**config.mk**
```make
export PLATFORM = asap7
export DESIGN_NAME = if_stage
export DESIGN_NICKNAME = d
export VERILOG_FILES = /design/src/rtl/if_pkg.sv /design/src/rtl/if_queue.sv /design/src/rtl/if_stage.sv
export SDC_FILE = /design/constraint.sdc
export NUM_CORES = 1
export LEC_CHECK = 0
export ABC_AREA = 1
export BUFFER_PORTS_ARGS = -buffer_cell BUFx2_ASAP7_75t_R
export CAP_MARGIN = 25
export CORE_MARGIN = 2
export CORE_UTILIZATION = 40
export CORNER = TC
export CTS_CLUSTER_DIAMETER = 10
export CTS_CLUSTER_SIZE = 30
export DETAILED_ROUTE_END_ITERATION = 6
export RECOVER_POWER = 25
export SYNTH_ARGS = -nofsm -noshare
export SYNTH_HDL_FRONTEND = slang
export SYNTH_SLANG_ARGS = --single-unit
```
**constraint.sdc**
```tcl
# times in ps, capacitances in fF
create_clock -name clock -period 231 [get_ports clock]
set_input_delay 0 -clock clock [delete_from_list [all_inputs] [get_ports clock]]
set_output_delay 0 -clock clock [all_outputs]
set_load 2 [all_outputs]
```
**src/rtl/if_pkg.sv**
```systemverilog
// rtl/if_pkg.sv - shared constants and state type for the instruction-fetch stage
package if_pkg;

  localparam int          PC_WIDTH    = 11;
  localparam int          INST_WIDTH  = 32;
  localparam logic [31:0] NOP         = 32'h0000_0000;
  localparam int          QUEUE_DEPTH = 2;

  // IDLE: no read in flight. BUSY: read in flight, data will be kept.
  // DROP: read in flight but made stale by a redirect, data will be discarded.
  typedef enum logic [1:0] {
    IDLE = 2'd0,
    BUSY = 2'd1,
    DROP = 2'd2
  } if_state_t;

endpackage

```
**src/rtl/if_queue.sv**
```systemverilog
// rtl/if_queue.sv - two-entry FIFO holding fetched {instruction, next-pc} pairs
module if_queue #(
  parameter int DW = 43
) (
  input  logic          clock,
  input  logic          reset_n,
  input  logic          i_push,
  input  logic          i_pop,
  input  logic          i_flush,
  input  logic [DW-1:0] i_din,
  output logic [DW-1:0] o_dout,
  output logic [1:0]    o_count,
  output logic          o_valid
);

  logic [DW-1:0] r_mem [2];
  logic          r_rd_ptr;
  logic [1:0]    r_count;
  logic          w_wr_ptr;

  // Write slot is the read pointer advanced by the occupancy (mod 2).
  assign w_wr_ptr = r_rd_ptr ^ r_count[0];

  // Data storage; no reset needed because occupancy alone decides validity.
  always_ff @(posedge clock) begin
    if (i_push) begin
      r_mem[w_wr_ptr] <= i_din;
    end
  end

  // Occupancy and read pointer; flush empties the queue regardless of push/pop.
  always_ff @(posedge clock) begin
    if (!reset_n) begin
      r_rd_ptr <= 1'b0;
      r_count  <= 2'd0;
    end else if (i_flush) begin
      r_rd_ptr <= 1'b0;
      r_count  <= 2'd0;
    end else begin
      if (i_pop) begin
        r_rd_ptr <= ~r_rd_ptr;
      end
      r_count <= r_count + {1'b0, i_push} - {1'b0, i_pop};
    end
  end

  assign o_dout  = r_mem[r_rd_ptr];
  assign o_count = r_count;
  assign o_valid = (r_count != 2'd0);

endmodule

```
**src/rtl/if_stage.sv**
```systemverilog
// rtl/if_stage.sv - instruction-fetch stage: pc register, request FSM, credit logic, output mux
module if_stage #(
  parameter int                     PC_WIDTH   = if_pkg::PC_WIDTH,
  parameter int                     INST_WIDTH = if_pkg::INST_WIDTH,
  parameter logic [PC_WIDTH-1:0]    RESET_PC   = '0,
  parameter logic [INST_WIDTH-1:0]  NOP        = if_pkg::NOP
) (
  input  logic                  clock,
  input  logic                  reset_n,
  input  logic                  IF_ID_Write,
  input  logic                  PCSrc,
  input  logic [PC_WIDTH-1:0]   branch_target,
  output logic                  imem_req,
  output logic [PC_WIDTH-1:0]   imem_addr,
  input  logic                  imem_ack,
  input  logic [INST_WIDTH-1:0] imem_data,
  output logic [INST_WIDTH-1:0] instruccion,
  output logic [PC_WIDTH-1:0]   pc,
  output logic                  if_valid
);

  import if_pkg::*;

  localparam int DW = INST_WIDTH + PC_WIDTH;

  if_state_t             r_state;
  if_state_t             w_state_next;
  logic [PC_WIDTH-1:0]   r_pc;
  logic [PC_WIDTH-1:0]   w_pc_next;
  logic [PC_WIDTH-1:0]   w_pc_inc;
  logic [PC_WIDTH-1:0]   r_addr;
  logic [PC_WIDTH-1:0]   w_addr_next;
  logic [PC_WIDTH-1:0]   w_addr_inc;
  logic                  r_req;

  logic                  w_valid;
  logic [1:0]            w_count;
  logic [DW-1:0]         w_q_dout;
  logic [INST_WIDTH-1:0] w_head_inst;
  logic [PC_WIDTH-1:0]   w_head_pc;

  logic                  w_ack_busy;
  logic                  w_push;
  logic                  w_pop;
  logic [1:0]            w_cnt_after;
  logic                  w_credit;

  assign w_pc_inc   = r_pc + PC_WIDTH'(1);
  assign w_addr_inc = r_addr + PC_WIDTH'(1);

  // A redirect wins over both the returning data and the downstream consume.
  assign w_ack_busy = (r_state == BUSY) && imem_ack;
  assign w_push     = w_ack_busy && !PCSrc;
  assign w_pop      = IF_ID_Write && w_valid && !PCSrc;

  // Occupancy after this edge; a completing read is counted either as pushed
  // data or as the still-outstanding slot, so it always occupies one credit.
  assign w_cnt_after = w_count - {1'b0, w_pop} + {1'b0, w_ack_busy};
  assign w_credit    = (w_cnt_after < 2'(QUEUE_DEPTH));

  // Next-state, next-pc and next-address decisions for the request FSM.
  always_comb begin
    w_state_next = r_state;
    w_pc_next    = r_pc;
    w_addr_next  = r_addr;
    case (r_state)
      IDLE: begin
        if (PCSrc) begin
          w_pc_next = branch_target;
        end else if (w_credit) begin
          w_state_next = BUSY;
          w_addr_next  = r_pc;
        end
      end
      BUSY: begin
        if (PCSrc) begin
          w_pc_next    = branch_target;
          // If the read completes on the redirect edge nothing is left to drop.
          w_state_next = imem_ack ? IDLE : DROP;
        end else if (imem_ack) begin
          w_pc_next = w_pc_inc;
          if (w_credit) begin
            w_addr_next = w_pc_inc;
          end else begin
            w_state_next = IDLE;
          end
        end
      end
      DROP: begin
        if (PCSrc) begin
          w_pc_next = branch_target;
        end
        if (imem_ack) begin
          w_state_next = IDLE;
        end
      end
      default: begin
        w_state_next = IDLE;
      end
    endcase
  end

  // State, pc and registered memory-request outputs.
  always_ff @(posedge clock) begin
    if (!reset_n) begin
      r_state <= IDLE;
      r_pc    <= RESET_PC;
      r_addr  <= '0;
      r_req   <= 1'b0;
    end else begin
      r_state <= w_state_next;
      r_pc    <= w_pc_next;
      r_addr  <= w_addr_next;
      r_req   <= (w_state_next != IDLE);
    end
  end

  if_queue #(
    .DW(DW)
  ) u_queue (
    .clock   (clock),
    .reset_n (reset_n),
    .i_push  (w_push),
    .i_pop   (w_pop),
    .i_flush (PCSrc),
    .i_din   ({imem_data, w_addr_inc}),
    .o_dout  (w_q_dout),
    .o_count (w_count),
    .o_valid (w_valid)
  );

  assign {w_head_inst, w_head_pc} = w_q_dout;

  assign imem_req    = r_req;
  assign imem_addr   = r_addr;
  assign if_valid    = w_valid;
  assign instruccion = w_valid ? w_head_inst : NOP;
  assign pc          = w_valid ? w_head_pc : '0;

endmodule
```
==> After elaboration in Yosys (flattened, before gate mapping) <==
Memories as Yosys holds them, arrays and structs flattened. A register that Yosys moved wholly into a read port is not among the register bits.
Index checks and enable logic that the tools add are counted.
{ "word_totals": {"reg_bits": 28, "ram_bits": 86, "output_inout_bits": 56, "n_memories": 1} }
{ "classes": {"n_addsub": 6, "magnitude_cmp": 1, "eq_ne": 9, "n_mux": 24, "bitwise_logic": 3, "reduce_logical": 14} }
{ "memory_table": {"columns": ["memory", "words", "word_bits", "rd", "rd_ports_with_merged_regs", "write_ports", "line", "rtl"], "rows": [
  ["u_queue.r_mem", 2, 43, 1, 1, 1, "if_queue.sv:16", "logic [DW-1:0] r_mem [2];"]
]} }
{ "op_table": {"columns": ["op", "count"], "rows": [
  ["2-to-1 mux 11 bit", 9],
  ["one-hot mux 11 bit (2 select lines)", 2],
  ["2-to-1 mux 32 bit", 1],
  ["adder 11 x 1 -> 11 bit (second input constant)", 2],
  ["2-to-1 mux 2 bit", 7],
  ["inequality test 2 bit (second input constant)", 5],
  ["nonzero test 2 bit", 4],
  ["one-hot mux 2 bit (3 select lines)", 1],
  ["AND reduction 6 bit", 1],
  ["adder 2 x 1 -> 2 bit", 2],
  ["logical AND 1 bit", 4],
  ["2-to-1 mux 1 bit", 4],
  ["OR reduction 2 bit", 2],
  ["subtractor 2 x 1 -> 2 bit", 2],
  ["inequality test 3 bit (second input constant)", 1],
  ["AND reduction 3 bit", 1],
  ["== test 2 x 1 -> 1 bit (second input constant)", 1],
  ["== test 2 bit (second input constant)", 1],
  ["zero test 2 bit", 1],
  ["less-than comparator 2 bit (second input constant)", 1],
  ["inequality test 2 x 1 -> 1 bit (second input constant)", 1],
  ["NOT 1 bit", 2],
  ["zero test 1 bit", 1],
  ["XOR 1 bit", 1]
]} }

==> Logic depth before layout (Yosys ltp) <==
Gate-level depths: netlist of run 1.
{ "logic_depth": {"word_depth": 11, "depth_mapped": 10} }

==> By module <==
Synthesis of run 1 repeated with hierarchy kept, for this count alone.
{ "unflattened": {"cells_unflattened": 730, "hier_area_um2": 92.233} }
{ "modules_own_cells": {"columns": ["mod", "instances", "cells_each", "area_per_inst_um2", "seq_area_each_um2"], "rows": [
  ["if_queue", 1, 451, 60.011, 26.244],
  ["if_stage", 1, 279, 32.222, 7.290]
]} }

==> Worst setup path after synthesis of run 1 <==
No wires, ideal clock.
{ "synth_path": {"path_kind": "register -> register", "start": "reg r_pc[0]", "end": "reg r_pc[10]", "setup_time_ps": 20.7, "arrival_time_ps": 239.6, "required_time_ps": 210.3, "slack_ps": -29.2, "path_stages_with_launch": 9, "path_buffers": 0, "cell_sequence": "DFFHQNx1 > NOR2x2 > NAND2x2 > NOR2x2 > NAND2x2 > NOR2x2 > AOI21x1 > OAI21x1 > AOI21x1"} }
{ "synth_via": {"elab_chain_len": 4} }
{ "synth_rtl": {"columns": ["element", "line", "rtl"], "rows": [
  ["start: declaration", "if_stage.sv:28", "logic [PC_WIDTH-1:0] r_pc;"],
  ["start signal: assignment", "if_stage.sv:112", "r_pc <= w_pc_next;"],
  ["adder 11 x 1 -> 11 bit", "if_stage.sv:48", "assign w_pc_inc = r_pc + PC_WIDTH'(1);"],
  ["2-to-1 mux 11 bit", "if_stage.sv:80", "end else if (imem_ack) begin"],
  ["2-to-1 mux 11 bit", "if_stage.sv:76", "if (PCSrc) begin"],
  ["one-hot mux 11 bit (2 select lines)", "if_stage.sv:66", "case (r_state)"]
]} }
Every way passes these cells. The select of a mux whose other input is x is not followed.
A chain may end at the register's enable or synchronous reset.

==> results of run 1 <==
==> metrics by stage <==
step | setup TNS, ps | util (%)
CTS | -4193 | 61.8
floorplan | -1427 | -
detailed placement | -1312 | 48.9
global route | -7067 | 62.4
finish | -5762 | 62.4
global placement | -1006 | 48.9
==> registers in the layout, summed over array words and instances, names as in the netlist, named ones only <==
name              cells
u_queue.o_count       2
imem_req              1
imem_addr            11
u_queue.r_mem        86
r_pc                 11
u_queue.r_rd_ptr      1
r_state               2
==> cells in the final DEF, fill, tap and decap left out, types with 3 or more instances in the layout <==
| master | instances |
|---|---|
| AND2x2 | 3 |
| AND2x4 | 8 |
| AND3x1 | 38 |
| AO21x1 | 96 |
| AO21x2 | 3 |
| AOI21x1 | 33 |
| BUFx10 | 18 |
| BUFx12f | 13 |
| BUFx16f | 3 |
| BUFx2 | 264 |
| BUFx24 | 3 |
| BUFx3 | 59 |
| BUFx4f | 7 |
| BUFx6f | 44 |
| DFFHQNx1 | 112 |
| INVx1 | 74 |
| INVx11 | 3 |
| INVx2 | 5 |
| INVx3 | 5 |
| INVx5 | 3 |
| INVx8 | 4 |
| NAND2x1 | 60 |
| NAND2x2 | 3 |
| NOR2x1 | 33 |
| NOR2x2 | 48 |
| OA211x2 | 48 |
| OA21x2 | 6 |
| OAI21x1 | 24 |
| OAI22x1 | 3 |
| OR3x1 | 5 |
| XOR2x2 | 14 |
==> critical path: stages (launching register included) <==
cell      delay [ps]
DFFHQNx3          80
BUFx6f            35
NAND2x1           22
OA211x2           28
BUFx2             22
==> logic make-up (layout without fill, tap and decap cells) <==
| logic type | Yosys count | after routing | synth area share, % |
|---|---|---|---|
| and+or+nand+nor | 205 | 206 | 22.3 |
| buffers and inverters | 131 | 510 | 10.1 |
| AOI/OAI and AO/OA | 215 | 215 | 25.9 |
| xor gates and xnor gates | 16 | 16 | 2.97 |
| DFF | 115 | 115 | 38.8 |
==> synthesized netlist by cell type (10+ instances only) <==
cell type  instances
AOI21x1           33
AO21x1            96
XOR2x2            14
OAI21x1           24
OA211x2           48
DFFHQNx1         115
BUFx2             26
INVx1             76
NAND2x1           60
NOR2x2            10
AND3x1            38
AND2x2            10
NOR2x1            71
==> power breakdown <==
part | switching [mW] | internal [mW] | leakage, nW
clock | 0.251 | 0.437 | 7.61
sequential | 0.0786 | 0.732 | 26.1
combinational | 0.185 | 0.272 | 110
total | 0.515 | 1.44 | 144
==> layer usage <==
layer / up-vias / share of wire, % / global-route usage, %
M4: 79 / 8.1 / 2.50
M6: 0 / 0 / 0
M1: 2976 / - / -
M7: - / 0 / 0
M5: 2 / 3.6 / 2.32
M2: 3996 / 38 / 17.5
M3: 357 / 50 / 16.6
==> final cells by class <==
class,count,area (um2),share of cell area [%]
repair buffers,386,36.3,27.8
repair inverters,6,0.919,0.703
well taps,106,3.09,2.37
inverters,86,4.33,3.31
clock inverters,5,0.394,0.301
flip-flops and latches,115,33.6,25.7
clock buffers,27,4.94,3.78
multi-input cells,437,47.1,36.1
==> worst paths after layout <==
path	from	to	slack, ps	cells past startpoint
setup reg to reg	u_queue.o_count[0]$_SDFF_PP0_	u_queue.r_mem[1][13]$_DFFE_PP_	-50	9
hold / removal	reset_n	imem_addr[0]$_SDFFE_PN0P_	6	6
hold reg to reg	u_queue.r_mem[1][38]$_DFFE_PP_	u_queue.r_mem[1][38]$_DFFE_PP_	64	2
setup / recovery	flip-flop	instruccion[2]	-50	4
==> repair_timing <==
action / CTS / global route
hold buffers: 174 / 2
setup buffers: 16 / 7
setup endpoints to repair: 144 / 154
pin swaps: 6 / 51
endpoints found under the hold margin: 93 / 2
gates resized for setup: 135 / 24
gates cloned: 20 / 1
==> impl_metrics.tcl, run 1 <==
set metrics [dict create \
    holdWs_ps 6.23 \
    io_buffers 103 \
    crit_type "reg2out" \
    worstSetupStartpointType "flip-flop" \
    clk_path_buf_depth 2 \
    leakagePower_nw 144 \
    setup_ws_ps -50.1 \
    grt_pass1_wl_um 3600 \
    n_fill_cell 1037 \
    htreeDepth 4 \
    synth_area_um2 86.4 \
    ant_nets 0 \
    final_cells 1168 \
    grt_pass1_vias 7207 \
    cp_max_fo 25 \
    hp-class "in2reg" \
    dpl_worst_slack_ps -19.2 \
    drv_slew 0 \
    timing.final.crit_share_pct 122 \
    place_congestion 0.532 \
    rsz0062_at_grt "yes" \
    outcome "finished with violations" \
    yosysWarnings 1 \
    place_area_um2 102 \
    fp.coreArea_um2 209 \
    synth_top_area_share_pct 38.8 \
    wl_m2_um 871 \
    drtIter0Drc 180 \
    dr_wl_m3_um 1140 \
    row_count 53 \
    required_ps 231 \
    dp_hpwl_um 1430 \
    drive_above_1_share_pct 54.6 \
    dp_cells 919 \
    cts_tree "built" \
    synthArstFlopShare_pct 0 \
    yosysTopAreaCell "DFFHQNx1" \
    synth_area_leaders "DFFHQNx1, AO21x1, NOR2x1" \
    grt_max_degree 29 \
    max_freq_ghz 3.56 \
    insertion_delay_ps 83 \
    grt-ovfl-total 0 \
    drcViolationCount 0 \
    vias_per_cell 6.34 \
    skew_ps 5.27 \
    yosys_most_used_dff "DFFHQNx1" \
    netlist_instances 682 \
    syn_nets 730 \
    crit_path_end_kind "output port" \
    cts_root_buf "BUFx4" \
    period_needed_ps 281 \
    fin_area_um2 131 \
    cts_buffers 17 \
    synth-seq-area-share_pct 38.8 \
    yosysUniqueCellTypes 36 \
    slew_headroom_pct 78.8 \
    finalPower_mw 1.96 \
    syn_to_final_growth_pct 51.2 \
    first_pass_iters 3 \
    diodes 0 \
    dr_wl_m4_um 184 \
    ys_ff_latch 115 \
    tightest_slew_ps 67.8 \
    track_usage_pct 8.03 \
    finalSetupViolations 152 \
    peakVddDrop_uv 5270 \
    clk_pin_slew_worst_paths_ps 14 \
    cts_sinks 115 \
    die_area_um2 350 \
    wl_per_cell_um 1.95 \
    drv_cap 0 \
    dieHeight_um 18.7 \
    violations "negative setup slack" \
    vias 7410 \
    num-nets-final 1097 \
    ios 104 \
    wl_um 2280 \
    die_x_um 18.7 \
    start_util_pct 41.3 \
    avgSynthCellArea_um2 0.127 \
    crit_arrival_ps 281 \
    hold_viol 0 \
    p_per_area_nw_per_um2 15000 \
]
Note: power is estimated with default switching activity, not from simulation.
==> run 2, diff against run 1 <==
GPL_ROUTABILITY_DRIVEN = 0   (was not set)
RECOVER_POWER = 100   (was 25)
==> run 2 against run 1 <==
Compared with the run above:
- the run still ends with negative setup slack unresolved
- combinational power barely moved
- via count is 0.27% lower
- power is 0.10% lower
- sequential cell count stayed put
- hold slack lost 0.79 ps
- register-to-register slack hardly changed
- fmax increased by 0.18%
- first-iteration DRC count shrank 12%
==> impl_metrics.tcl, run 2 (synthesis gave the netlist of run 1 again) <==
set metrics [dict create \
    start_util_pct 41.3 \
    drive_above_1_share_pct 54.5 \
    largest_reg_flops 86 \
    min_from "reset_n" \
    outcome "finished with violations" \
    cts_tree "built" \
    finalPower_mw 1.95 \
    crit_arrival_ps 281 \
    diodes 0 \
    track_usage_pct 8.03 \
    setup_ws_ps -49.6 \
    period_needed_ps 281 \
    cts_root_buf "BUFx4" \
    crit_path_end_kind "output port" \
    dieHeight_um 18.7 \
    largest-register "u_queue.r_mem" \
    final_cell_mix "BUFx2, DFFHQNx1, AO21x1, INVx1, NAND2x1" \
    num-nets-final 1097 \
    die_x_um 18.7 \
    worstSetupStartpointType "flip-flop" \
    grt-ovfl-total 0 \
    drcViolationCount 0 \
    p_per_area_nw_per_um2 15000 \
    grt_pass1_vias 7207 \
    peakVddDrop_uv 5260 \
    drtIter0Drc 158 \
    critPathSlowestCell "DFFHQNx3" \
    rr_startpoint "u_queue.o_count[0]$_SDFF_PP0_" \
    fp.coreArea_um2 209 \
    timing.final.crit_share_pct 121 \
    cts_buffers 17 \
    vias_per_cell 6.33 \
    htreeDepth 4 \
    violations "negative setup slack" \
    rsz0062_at_grt "yes" \
    tightest_slew_ps 68.4 \
    die_area_um2 350 \
    slowest_delay_ps 80 \
    clk_pin_slew_worst_paths_ps 14 \
    clk_path_buf_depth 2 \
    syn_to_final_growth_pct 51.0 \
    skew_ps 5.34 \
    grt_pass1_wl_um 3600 \
    io_buffers 103 \
    wl_per_cell_um 1.94 \
    slew_headroom_pct 78.6 \
    row_count 53 \
    hp-class "in2reg" \
    insertion_delay_ps 83 \
    drv_cap 0 \
    first_pass_iters 2 \
    cp_max_fo 25 \
    cts_sinks 115 \
    required_ps 231 \
    crit_type "reg2out" \
    vias 7390 \
    wl_um 2270 \
    ant_nets 0 \
    leakagePower_nw 143 \
    dp_hpwl_um 1430 \
    crit_chain "BUFx6f -> NAND2x1 -> OA211x2 -> BUFx2" \
    place_area_um2 102 \
    finalSetupViolations 154 \
    ios 104 \
    layout_commonest_cell "BUFx2" \
    fin_area_um2 131 \
    drv_slew 0 \
    max_freq_ghz 3.56 \
    grt_max_degree 29 \
    hold_viol 0 \
    path_buf_inv 2 \
    cpLargestDelayFamily "flip-flops" \
]
## run 2: cell count changes in the layout (fill, tap and decap cells not counted)
cell,before,now
BUFx4,1,2
BUFx3,59,55
BUFx2,264,268
NAND2x2,3,2
NAND2x1,60,61
BUFx6f,44,43
## run 2: power by group
| group | internal [mW] | leakage, nW | switching [mW] |
|---|---|---|---|
| clock network | 0.437 | 7.61 | 0.251 |
| registers | 0.732 | 26.1 | 0.0784 |
| logic | 0.271 | 109 | 0.184 |
## run 2: worst reg2reg max path, delay by kind of cell (launching register included)
kind,cells,stage delay (ps)
buffers and inverters,6,125
DFF,1,53
AOI/OAI and AO/OA,1,22
and+or+nand+nor,1,34
xor gates and xnor gates,1,39
## run 2: stage by stage
step | util (%) | TNS, ps | cells | worst slack, ps | hold WS, ps
floorplan | - | -1427 | 682 | -22.5 | 8.20
global placement | 48.9 | -1006 | 919 | -15.2 | 26.6
detailed placement | 48.9 | -1312 | 919 | -19.2 | 26.5
CTS | 61.8 | -4193 | 1161 | -49.7 | 1.03
global route | 62.3 | -7140 | 1168 | -59.8 | 1.63
finish | 62.3 | -5774 | 1168 | -49.6 | 5.44
## run 2: routing by layer
metal | wire [um] | global-route usage, % | vias to the layer above | part of all wire, %
M1 | - | - | 2976 | -
M2 | 868 | 17.5 | 3982 | 38
M3 | 1130 | 16.6 | 351 | 50
M4 | 184 | 2.50 | 79 | 8.1
M5 | 83 | 2.32 | 2 | 3.7
M6 | 0 | 0 | 0 | 0
M7 | 0 | 0 | - | 0
## run 2: cell type report
cell class	count	area (um2)
Multi-Input combinational cell	437	47.1
Clock buffer	27	4.94
Timing Repair inverter	6	0.919
Sequential cell	115	33.6
Fill cell	1041	78.9
Inverter	86	4.33
Timing Repair Buffer	386	36.2
Clock inverter	5	0.394
Tap cell	106	3.09
## run 2: worst paths after layout
check / endpoint / slack, ps / cells past startpoint
min: imem_addr[0]$_SDFFE_PN0P_ / 5 / 6
max reg2reg: u_queue.r_mem[1][27]$_DFFE_PP_ / -49 / 9
max: instruccion[2] / -50 / 4
min reg2reg: u_queue.r_mem[1][38]$_DFFE_PP_ / 64 / 2
## run 2: what timing repair did
| item | 4_1_cts | 5_1_grt |
|---|---|---|
| hold endpoints to repair | 93 | 2 |
| pin swaps | 6 | 51 |
| setup buffers | 16 | 7 |
| gates resized for setup | 135 | 24 |
| gates cloned | 20 | 1 |
| endpoints found under the setup margin | 144 | 154 |
| hold buffers | 174 | 2 |
==> run 3, diff against run 2 <==
CORE_ASPECT_RATIO = 0.8   (was not set)
==> run 3 against run 2 <==
Compared with the run above:
- the run still ends with negative setup slack unresolved
- fmax decreased by 0.37%
- power increased by 2.8%
- global-route usage decreased by 0.16 points
- first-iteration DRC count increased by 15%
- sequential power about the same
- largest power group unchanged
- final area increased by 0.75%
- count of clock-buffer cells in the layout decreased by 4
- worst setup slack got worse by 1.0 ps
- clock skew increased by 0.24 ps
- sequential cell count unchanged
- hold slack got worse by 4.8 ps
- combinational power about the same
==> impl_metrics.tcl, run 3 (synthesis gave the netlist of run 1 again) <==
set metrics [dict create \
    track_usage_pct 7.87 \
    worstSetupStartpointType "flip-flop" \
    leakagePower_nw 148 \
    cts_sinks 115 \
    grt_pass1_vias 7128 \
    num-nets-final 1100 \
    r2r_cells 8 \
    insertion_delay_ps 83 \
    final_cells 1161 \
    vias 7474 \
    dp_cells 912 \
    dr_wl_m4_um 195 \
    diodes 0 \
    die_area_um2 350 \
    grt_pass1_wl_um 3580 \
    max_freq_ghz 3.55 \
    ios 104 \
    grt_max_degree 33 \
    p_comb_share_pct 22.6 \
    syn_to_final_growth_pct 52.2 \
    swShare_pct 26.5 \
    hold_viol 0 \
    layout_commonest_cell "BUFx2" \
    grt-ovfl-total 0 \
    p_switching_uw 533 \
    clock_power_share_pct 37.2 \
    htreeDepth 4 \
    drtIter0Drc 182 \
    skew_ps 5.59 \
    fp.coreArea_um2 212 \
    dieHeight_um 17.1 \
    period_needed_ps 282 \
    largest-register "u_queue.r_mem" \
    die_x_um 20.4 \
    hold_depth 5 \
    peakVddDrop_uv 6520 \
    timing.final.crit_share_pct 122 \
    seq_power_share_pct 40.2 \
    drcViolationCount 0 \
    wl_m2_um 937 \
    drv_slew 0 \
    hp-class "in2reg" \
    row_count 48 \
    tightest_slew_ps 64.9 \
    crit_arrival_ps 282 \
    clk_pin_slew_worst_paths_ps 15 \
    drive_above_1_share_pct 54.6 \
    crit_type "reg2out" \
    violations "negative setup slack" \
    final_cell_mix "BUFx2, DFFHQNx1, AO21x1, INVx1" \
    required_ps 231 \
    cts_root_buf "BUFx4" \
    vias_per_cell 6.44 \
    internal-power_mw 1.48 \
    start_util_pct 40.8 \
    ant_nets 0 \
    cts_buffers 17 \
    slew_headroom_pct 79.7 \
    clk_path_buf_depth 2 \
    first_pass_iters 4 \
    finalSetupViolations 153 \
    dpl_worst_slack_ps -21.9 \
    setup_ws_ps -50.6 \
    wl_per_cell_um 2.00 \
    largest_reg_flops 86 \
    p_per_area_nw_per_um2 15300 \
    io_buffers 103 \
    cts_tree "built" \
    outcome "finished with violations" \
    finalSetupTns_ps -4240 \
    finalPower_mw 2.01 \
    dp_hpwl_um 1440 \
    dr_wl_m3_um 1110 \
    rsz0062_at_grt "yes" \
    wl_um 2320 \
    drv_cap 0 \
    crit_path_end_kind "output port" \
    cp_max_fo 22 \
]
run 3: worst max-delay path, stage by stage (launching register included):
cell	delay [ps]
DFFHQNx1	54
BUFx3	22
AND2x4	22
INVx6	12
BUFx12f	24
OA211x2	39
BUFx6f	19
run 3: power by group through the flow:
stage	sequential, mW	clock, mW	combinational (mW)
2_1_floorplan	0.823	0	0.292
6_report	0.808	0.747	0.454
5_1_grt	0.812	0.773	0.474
3_3_place_gp	0.823	0	0.362
3_5_place_dp	0.825	0	0.368
4_1_cts	0.808	0.750	0.447
run 3: repair_timing:
item                       4_1_cts  5_1_grt
setup buffers                   14        7
pin swaps                       13       24
setup endpoints to repair      143      153
hold endpoints to repair        88        3
resized for setup              139       35
hold buffers                   173        3
cloned                          19        3
run 3: routing by layer:
metal	share of wire (%)	GRT usage, %	vias to the layer above
M7	0	0	-
M6	0	0	0
M5	3.4	2.55	0
M4	8.4	2.13	72
M3	48	15.6	379
M2	40	17.9	4039
M1	-	-	2984
run 3: area by class of cell:
cell class	instances	area [um2]
tap	96	2.80
fill	1044	80.6
sequential	115	33.6
timing repair buffer	388	37.2
multi-input combinational	438	47.0
clock buffer	23	5.06
clock inverter	9	0.700
inverter	86	4.36
timing repair inverter	6	0.787
run 3: per-stage QoR:
stage / utilization, % / instance area (um2) / hold slack (ps)
CTS: 61.0 / 129 / 0.271
global route: 62.0 / 131 / -1.71
global placement: 48.1 / 102 / 26.4
finish: 62.0 / 131 / 0.599
floorplan: - / 89.7 / 8.20
detailed placement: 48.1 / 102 / 26.7
run 3: final timing paths:
| check | endpoint | startpoint | slack [ps] |
|---|---|---|---|
| setup / recovery | instruccion[1] | u_queue.o_count[0]$_SDFF_PP0_ | -51 |
| hold / removal | r_state[1]$_SDFF_PN0_ | imem_ack | 0.6 |
| setup reg to reg | u_queue.r_mem[1][37]$_DFFE_PP_ | u_queue.o_count[0]$_SDFF_PP0_ | -29 |
| hold reg to reg | u_queue.r_mem[1][25]$_DFFE_PP_ | u_queue.r_mem[1][25]$_DFFE_PP_ | 64 |
